--- config.mk ---
export PLATFORM = asap7
export DESIGN_NAME = modport_counter_flat
export DESIGN_NICKNAME = d
export VERILOG_FILES = /design/src/rtl/modport_counter_if.sv /design/src/rtl/modport_counter.sv /design/src/flat_wrapper.sv
export SDC_FILE = /design/constraint.sdc
export NUM_CORES = 1
export LEC_CHECK = 0
export BUFFER_PORTS_ARGS = -buffer_cell BUFx2_ASAP7_75t_R
export CORE_AREA = 2 2 6.1 6.3
export CORNER = TC
export DETAILED_ROUTE_END_ITERATION = 6
export DIE_AREA = 0 0 8.1 8.3
export HOLD_SLACK_MARGIN = 8.0
export RECOVER_POWER = 50
export SYNTH_ARGS = -nofsm -noshare
export SYNTH_HDL_FRONTEND = slang
export SYNTH_SLANG_ARGS = --single-unit
--- constraint.sdc ---
# times in ps, capacitances in fF
create_clock -name clock -period 510 [get_ports clock]
set_input_delay 25.5 -clock clock [delete_from_list [all_inputs] [get_ports clock]]
set_output_delay 25.5 -clock clock [all_outputs]
set_load 2 [all_outputs]
--- src/rtl/modport_counter_if.sv ---
// Bus bundle for the MOD12 counter: control/load inputs from the write driver,
// count back to the read side.
interface modport_counter_if;
    logic       mode;
    logic       load;
    logic [3:0] data_in;
    logic [3:0] count;

    modport master (
        output mode,
        output load,
        output data_in,
        input  count
    );

    modport slave (
        input  mode,
        input  load,
        input  data_in,
        output count
    );
endinterface

--- src/rtl/modport_counter.sv ---
// Modulo-12 up/down counter with parallel load and synchronous active-high reset.
// Count is registered; any value outside 0..11 collapses to 0 on the next count edge.
module modport_counter (
    input  logic               clock,
    input  logic               reset,
    modport_counter_if.slave   bus
);

    logic [3:0] r_count;
    logic [3:0] w_next;

    // Loads above 11 are clamped to 0 so the register never leaves 0..11.
    function automatic logic [3:0] clamp_load(input logic [3:0] v);
        return (v <= 4'd11) ? v : 4'd0;
    endfunction

    function automatic logic [3:0] count_up(input logic [3:0] v);
        return (v >= 4'd11) ? 4'd0 : v + 4'd1;
    endfunction

    // Zero wraps to 11; an illegal state (12..15) recovers to 0.
    function automatic logic [3:0] count_down(input logic [3:0] v);
        logic [3:0] res;
        if (v == 4'd0)
            res = 4'd11;
        else if (v > 4'd11)
            res = 4'd0;
        else
            res = v - 4'd1;
        return res;
    endfunction

    always_comb begin
        w_next = r_count;
        if (bus.load)
            w_next = clamp_load(bus.data_in);
        else if (bus.mode)
            w_next = count_up(r_count);
        else
            w_next = count_down(r_count);
    end

    always_ff @(posedge clock) begin
        if (reset)
            r_count <= 4'd0;
        else
            r_count <= w_next;
    end

    assign bus.count = r_count;

endmodule

--- src/flat_wrapper.sv ---
// flat-port wrapper written by rule: the top's interface ports become plain ports
module modport_counter_flat 
  (clock, reset, bus_mode, bus_load, bus_data_in, bus_count);
  modport_counter_if bus_i ();
  input  logic clock;
  input  logic reset;
  input wire logic [$bits(bus_i.mode)-1:0] bus_mode;
  input wire logic [$bits(bus_i.load)-1:0] bus_load;
  input wire logic [$bits(bus_i.data_in)-1:0] bus_data_in;
  output wire logic [$bits(bus_i.count)-1:0] bus_count;
  assign bus_i.mode = bus_mode;
  assign bus_i.load = bus_load;
  assign bus_i.data_in = bus_data_in;
  assign bus_count = bus_i.count;
  modport_counter u_core (.clock(clock), .reset(reset), .bus(bus_i));
endmodule
==> results of run 1 <==
power by group through the flow:
stage | sequential [mW] | combinational (mW) | clock, mW
after floorplan | 0.0117 | 0.00566 | 0
after global placement | 0.0118 | 0.00831 | 0
after detailed placement | 0.0118 | 0.00832 | 0
after CTS | 0.0116 | 0.00834 | 0.00961
after global routing | 0.0116 | 0.00864 | 0.0100
final | 0.0116 | 0.00823 | 0.00950
per-layer routing:
layer  track usage  routed length [um]  vias up
M7               0                   0        -
M2          0.0295                  31      181
M6               0                   0        0
M1               -                   -      161
M3          0.0330                  41       27
M5          0.0162                   5        0
M4          0.0198                  20        7
per-stage QoR:
| stage | worst slack (ps) | power, mW | util | hold WS, ps | cells |
|---|---|---|---|---|---|
| floorplan | 328 | 0.0173 | - | 47.7 | 37 |
| global placement | 321 | 0.0201 | 0.364 | 69.8 | 78 |
| detailed placement | 322 | 0.0201 | 0.364 | 70.6 | 78 |
| CTS | 321 | 0.0295 | 0.377 | 33.0 | 81 |
| global route | 318 | 0.0303 | 0.377 | 33.7 | 81 |
| finish | 321 | 0.0293 | 0.377 | 33.9 | 81 |
cell families (layout without fill, tap and decap cells):
logic type      Yosys count  count (layout)  share of synthesized area
buf+inv                   9              23                      0.114
xor+xnor                  2               2                     0.0796
simple gates             16              16                      0.360
flops                     4               4                      0.277
compound gates            6               6                      0.170
critical path: stages, from the launching register on:
cell      delay (ps)
DFFHQNx1          70
XNOR2x2           46
XNOR2x1           20
AO32x1            30
AND2x2            20
final timing paths:
| path | end | cells past startpoint | slack (ps) |
|---|---|---|---|
| worst max-delay path | u_core.bus.count[1] | 4 | 321 |
| worst min-delay path | u_core.bus.count[3] | 3 | 34 |
| worst max register to register | u_core.bus.count[1] | 4 | 321 |
| worst min register to register | u_core.bus.count[3] | 2 | 89 |
cell type report:
class                           count  area (sq um)  share of cell area
Clock buffer                        3         0.219              0.0359
Tap cell                           30         0.875               0.144
Timing Repair Buffer               11         0.802               0.132
Sequential cell                     4          1.17               0.191
Inverter                            9         0.467              0.0766
Multi-Input combinational cell     24          2.57               0.421
cells in the final DEF, fill, tap and decap left out:
master,instances
DFFHQNx1,4
AND5x1,1
XNOR2x1,1
AND3x1,3
AND4x2,1
OR4x1,1
INVx1,7
OA21x2,1
AND4x1,3
NOR2x1,1
AO32x1,2
XNOR2x2,1
BUFx2,14
OAI21x1,1
OA211x2,1
OR3x1,3
NAND2x1,1
INVx3,1
INVx4,1
AND2x2,2
AO221x1,1
==> impl_metrics.csv, run 1 <==
group,metric,value,unit
run_status,status,"completed",
layout,diodes,0,
synth,synth_cells,37,
synth,synth_cell_types,21,
power,switching_share,0.294,
synth,yosysMostFrequentCell,"INVx1",
place,post-dp-hpwl,89.9,um
cts,root_buffer,"BUFx2",
power,power.share.sequential,0.395,
sta,fin_skew,1.03,ps
synth,synth_top_area_frac,0.277,
synth,synth_commonest_cells,"6 x INVx1, 4 x DFFHQNx1, 3 x AND3x1, 3 x AND4x1, 3 x OR3x1",
sta,finalMaxSlewViolations,0,
die,initial_core_util,0.260,
layout,nFillCells,90,
global_routing,grt_use_total,0.0195,
sta,rsz0062_at_grt,"false",
power,power_frac_comb,0.281,
flow_run,drv_cap,0,
critical_path,cp.arrival,220,ps
critical_path,r2r_start,"u_core.bus.count[1]",
layout,finalNetCount,61,
worst_hold_path,hp-start,"bus_data_in[3]",
routing,viasPerCell,4.64,
place,gp_congestion,0.515,
layout,final_layout_size_suffix_gt1_frac,0.431,
sta,setup_viol,0,
cts,cts_buffer_depth,2,
layout,fin_area,6.09,sq um
cts,cts_tree,"done",
sta,min_period,189,ps
synth,synthFlopType,"DFFHQNx1",
die,die_w,8.10,um
routing,wl_per_cell,1.22,um
synth,netlist_area,4.21,sq um
die,die_area,67.2,sq um
cts,cts_buffers,3,
layout,syn2layout_area_growth,44.6,%
routing,drt-initial-drc-count,9,
synth,ys_top_cells_by_area,"DFFHQNx1 28%, AND4x1 7.3%, AND3x1 6.2%",
place,portBuffers,11,
sta,fin_crit_sh,0.371,
cts,cts-htree-levels,1,
place,placed_area,5.89,sq um
sta,finalSetupTns,0,ps
critical_path,startpoint,"u_core.bus.count[1]",
worst_hold_path,hp-class,"in -> reg",
cts,cts_sinks,4,
die,pin_count,12,
die,die_h,8.30,um
critical_path,cp_max_fo,5,
sta,slew_headroom,0.826,
layout,largest_reg_flops,4,
sta,final-hold-violation-count,0,
power,power_switching,0.00861,mW
global_routing,first_global_vias,366,
critical_path,critical_path_class,"reg -> reg",
synth,synth_nets,45,
power,peakVddDrop,1.01,mV
die,core_region_area,16.2,sq um
sta,fmax,5290,MHz
cts,postCtsSetupBuffers,0,
cts,clkSlewWorstSetupHoldPaths,9,ps
power,intPower,0.0207,mW
routing,vias,376,
power,cellLeakagePower,4.55,nW
synth,avgSynthCellArea,0.114,sq um
global_routing,grt_overflow_total,0,
critical_path,cp.required,541,ps
critical_path,endpoint_kind,"flip-flop",
routing,dr.pass1.iters,4,
global_routing,grt_first_pass_wirelength,156,um
sta,max_slew.worst_pin.slew,55.6,ps
power,pwr-share-clk,0.324,
routing,postRouteAntennaNets,0,
routing,routed_wl,99,um
die,rows,15,
global_routing,grt_max_degree,7,
cts,cts_hold_buf,0,
synth,yosysWarnings,1,
synth,async_reset_ff_frac,0,
power,p_per_area,4810,mW/mm^2
cts,cts_resized,0,
critical_path,cp-start-kind,"flip-flop",
synth,synth_top_cell_by_area,"DFFHQNx1",
cts,clk_latency,34,ps
routing,drcViolationCount,0,
synth,synth_seq_area_share,0.277,
synth,synth_seq_cells,4,
Power figures use the tool's default switching activity.
==> run 2, diff against run 1 <==
==> constraint.sdc (replaced) <==
# times in ps, capacitances in fF
create_clock -name clock -period 190 [get_ports clock]
set_input_delay 9.5 -clock clock [delete_from_list [all_inputs] [get_ports clock]]
set_output_delay 9.5 -clock clock [all_outputs]
set_load 2 [all_outputs]
==> run 2 against run 1 <==
Utilization up 0.54 points. Via count grew 4.8%. Register-to-register slack worse by 310 ps. Critical path type unchanged. Worst setup slack lost 310 ps. Sequential cell count unchanged. Sequential power grew to 2.6 times the previous value.
==> impl_metrics.csv, run 2 (synthesized netlist as in run 1, its figures left out) <==
group,metric,value,unit
power,p_per_area,12900,mW/mm^2
layout,nFillCells,82,
sta,setup_viol,0,
die,initial_core_util,0.260,
layout,finalNetCount,62,
die,pin_count,12,
critical_path,critical_path_class,"reg -> reg",
critical_path,cp-start-kind,"flip-flop",
sta,max_slew.worst_pin.slew,54.5,ps
routing,vias,394,
critical_path,slowest_stage,"DFFHQNx1",
die,rows,15,
place,gp_congestion,0.518,
critical_path,cp_max_fo,3,
place,post-dp-hpwl,87.6,um
die,core_region_area,16.2,sq um
cts,cts_buffer_depth,2,
sta,rsz0062_at_grt,"false",
die,die_h,8.30,um
routing,routed_wl,98,um
sta,fmax,5440,MHz
sta,finalSetupTns,0,ps
place,portBuffers,11,
layout,regArea,1.17,sq um
worst_hold_path,hp-class,"in -> reg",
run_status,status,"completed",
cts,clk_latency,34,ps
critical_path,crit_family,"simple AND/OR/NAND/NOR gates",
critical_path,endpoint_kind,"flip-flop",
routing,drcViolationCount,0,
global_routing,grt_use_total,0.0202,
global_routing,grt_overflow_total,0,
flow_run,drv_cap,0,
cts,root_buffer,"BUFx2",
routing,dr.pass1.iters,2,
layout,largest_reg_flops,4,
sta,finalMaxSlewViolations,0,
sta,min_period,184,ps
critical_path,timing.critical_path.mode_cell,"OR3x1",
power,power,0.0796,mW
critical_path,path_cells,"BUFx3 -> OR3x1 -> AND5x1 -> OR3x1",
layout,final_cell_mix,"14 x BUFx2, 7 x INVx1, 4 x DFFHQNx1",
cts,cts_sinks,4,
global_routing,grt_first_pass_wirelength,160,um
routing,drt-initial-drc-count,12,
sta,final-hold-violation-count,0,
power,peakVddDrop,2.30,mV
cts,cts_tree,"done",
die,die_area,67.2,sq um
sta,slew_headroom,0.830,
cts,cts_hold_buf,0,
global_routing,first_global_vias,378,
global_routing,grt_max_degree,7,
critical_path,slowest_delay,63,ps
layout,diodes,0,
critical_path,crit_buf_inv,1,
layout,syn2layout_area_growth,46.7,%
sta,fin_crit_sh,0.967,
layout,final_common_cell,"BUFx2",
critical_path,cp.arrival,213,ps
cts,cts_resized,0,
layout,multiInputGateArea,2.57,sq um
power,cellLeakagePower,4.69,nW
layout,final_layout_size_suffix_gt1_frac,0.442,
critical_path,cp.required,219,ps
sta,fin_skew,1.05,ps
die,die_w,8.10,um
cts,cts-htree-levels,1,
cts,clkSlewWorstSetupHoldPaths,9,ps
cts,cts_buffers,3,
routing,viasPerCell,4.80,
routing,postRouteAntennaNets,0,
routing,wl_per_cell,1.20,um
[run 2: cell count changes in the layout (fill, tap and decap cells not counted), sizes merged]
cell / before / now
BUF: 14 / 15
[run 2: final cells by class]
type	count	area share
multi-input cells	24	0.415
flip-flops and latches	4	0.189
repair buffers	12	0.144
well taps	30	0.142
inverters	9	0.0755
clock buffers	3	0.0354
[run 2: path summary, 6_finish.rpt]
path                  startpoint                   to  slack (ps)  depth (start not counted)
max          u_core.bus.count[1]  u_core.bus.count[2]           6                          4
min               bus_data_in[3]  u_core.bus.count[3]          18                          3
max reg2reg  u_core.bus.count[1]  u_core.bus.count[2]           6                          4
min reg2reg  u_core.bus.count[3]  u_core.bus.count[3]          89                          2
[run 2: metrics by stage]
stage               utilization  hold WS, ps  std cells  area, sq um  worst slack, ps
floorplan                     -         31.7         37         4.21             7.57
global placement          0.364         53.9         78         5.89             1.03
detailed placement        0.364         54.3         78         5.89            0.238
CTS                       0.383         17.2         82         6.20             7.01
global route              0.382         17.3         82         6.18             1.29
finish                    0.382         17.8         82         6.18             6.31
[run 2: what timing repair did]
action,4_1_cts,5_1_grt
endpoints found under the hold margin,0,0
setup buffers,1,0
endpoints found under the setup margin,1,0
[run 2: where the power goes]
group | switching [mW] | internal, mW | total (mW)
Clock | 0.00965 | 0.0158 | 0.0255
Combinational | 0.0109 | 0.0125 | 0.0234
Sequential | 0.00283 | 0.0279 | 0.0307
Total | 0.0234 | 0.0562 | 0.0796
[run 2: worst register-to-register path, stage delays in order (launching register included)]
cell and delay [ps]:
DFFHQNx1 63, BUFx3 29, OR3x1 32, AND5x1 26, OR3x1 29
[run 2: metal layers]
| metal | routed length (um) | vias to the layer above | global-route usage |
|---|---|---|---|
| M1 | - | 162 | - |
| M2 | 31 | 196 | 0.0320 |
| M3 | 43 | 29 | 0.0334 |
| M4 | 17 | 7 | 0.0198 |
| M5 | 5 | 0 | 0.0168 |
| M6 | 0 | 0 | 0 |
| M7 | 0 | - | 0 |
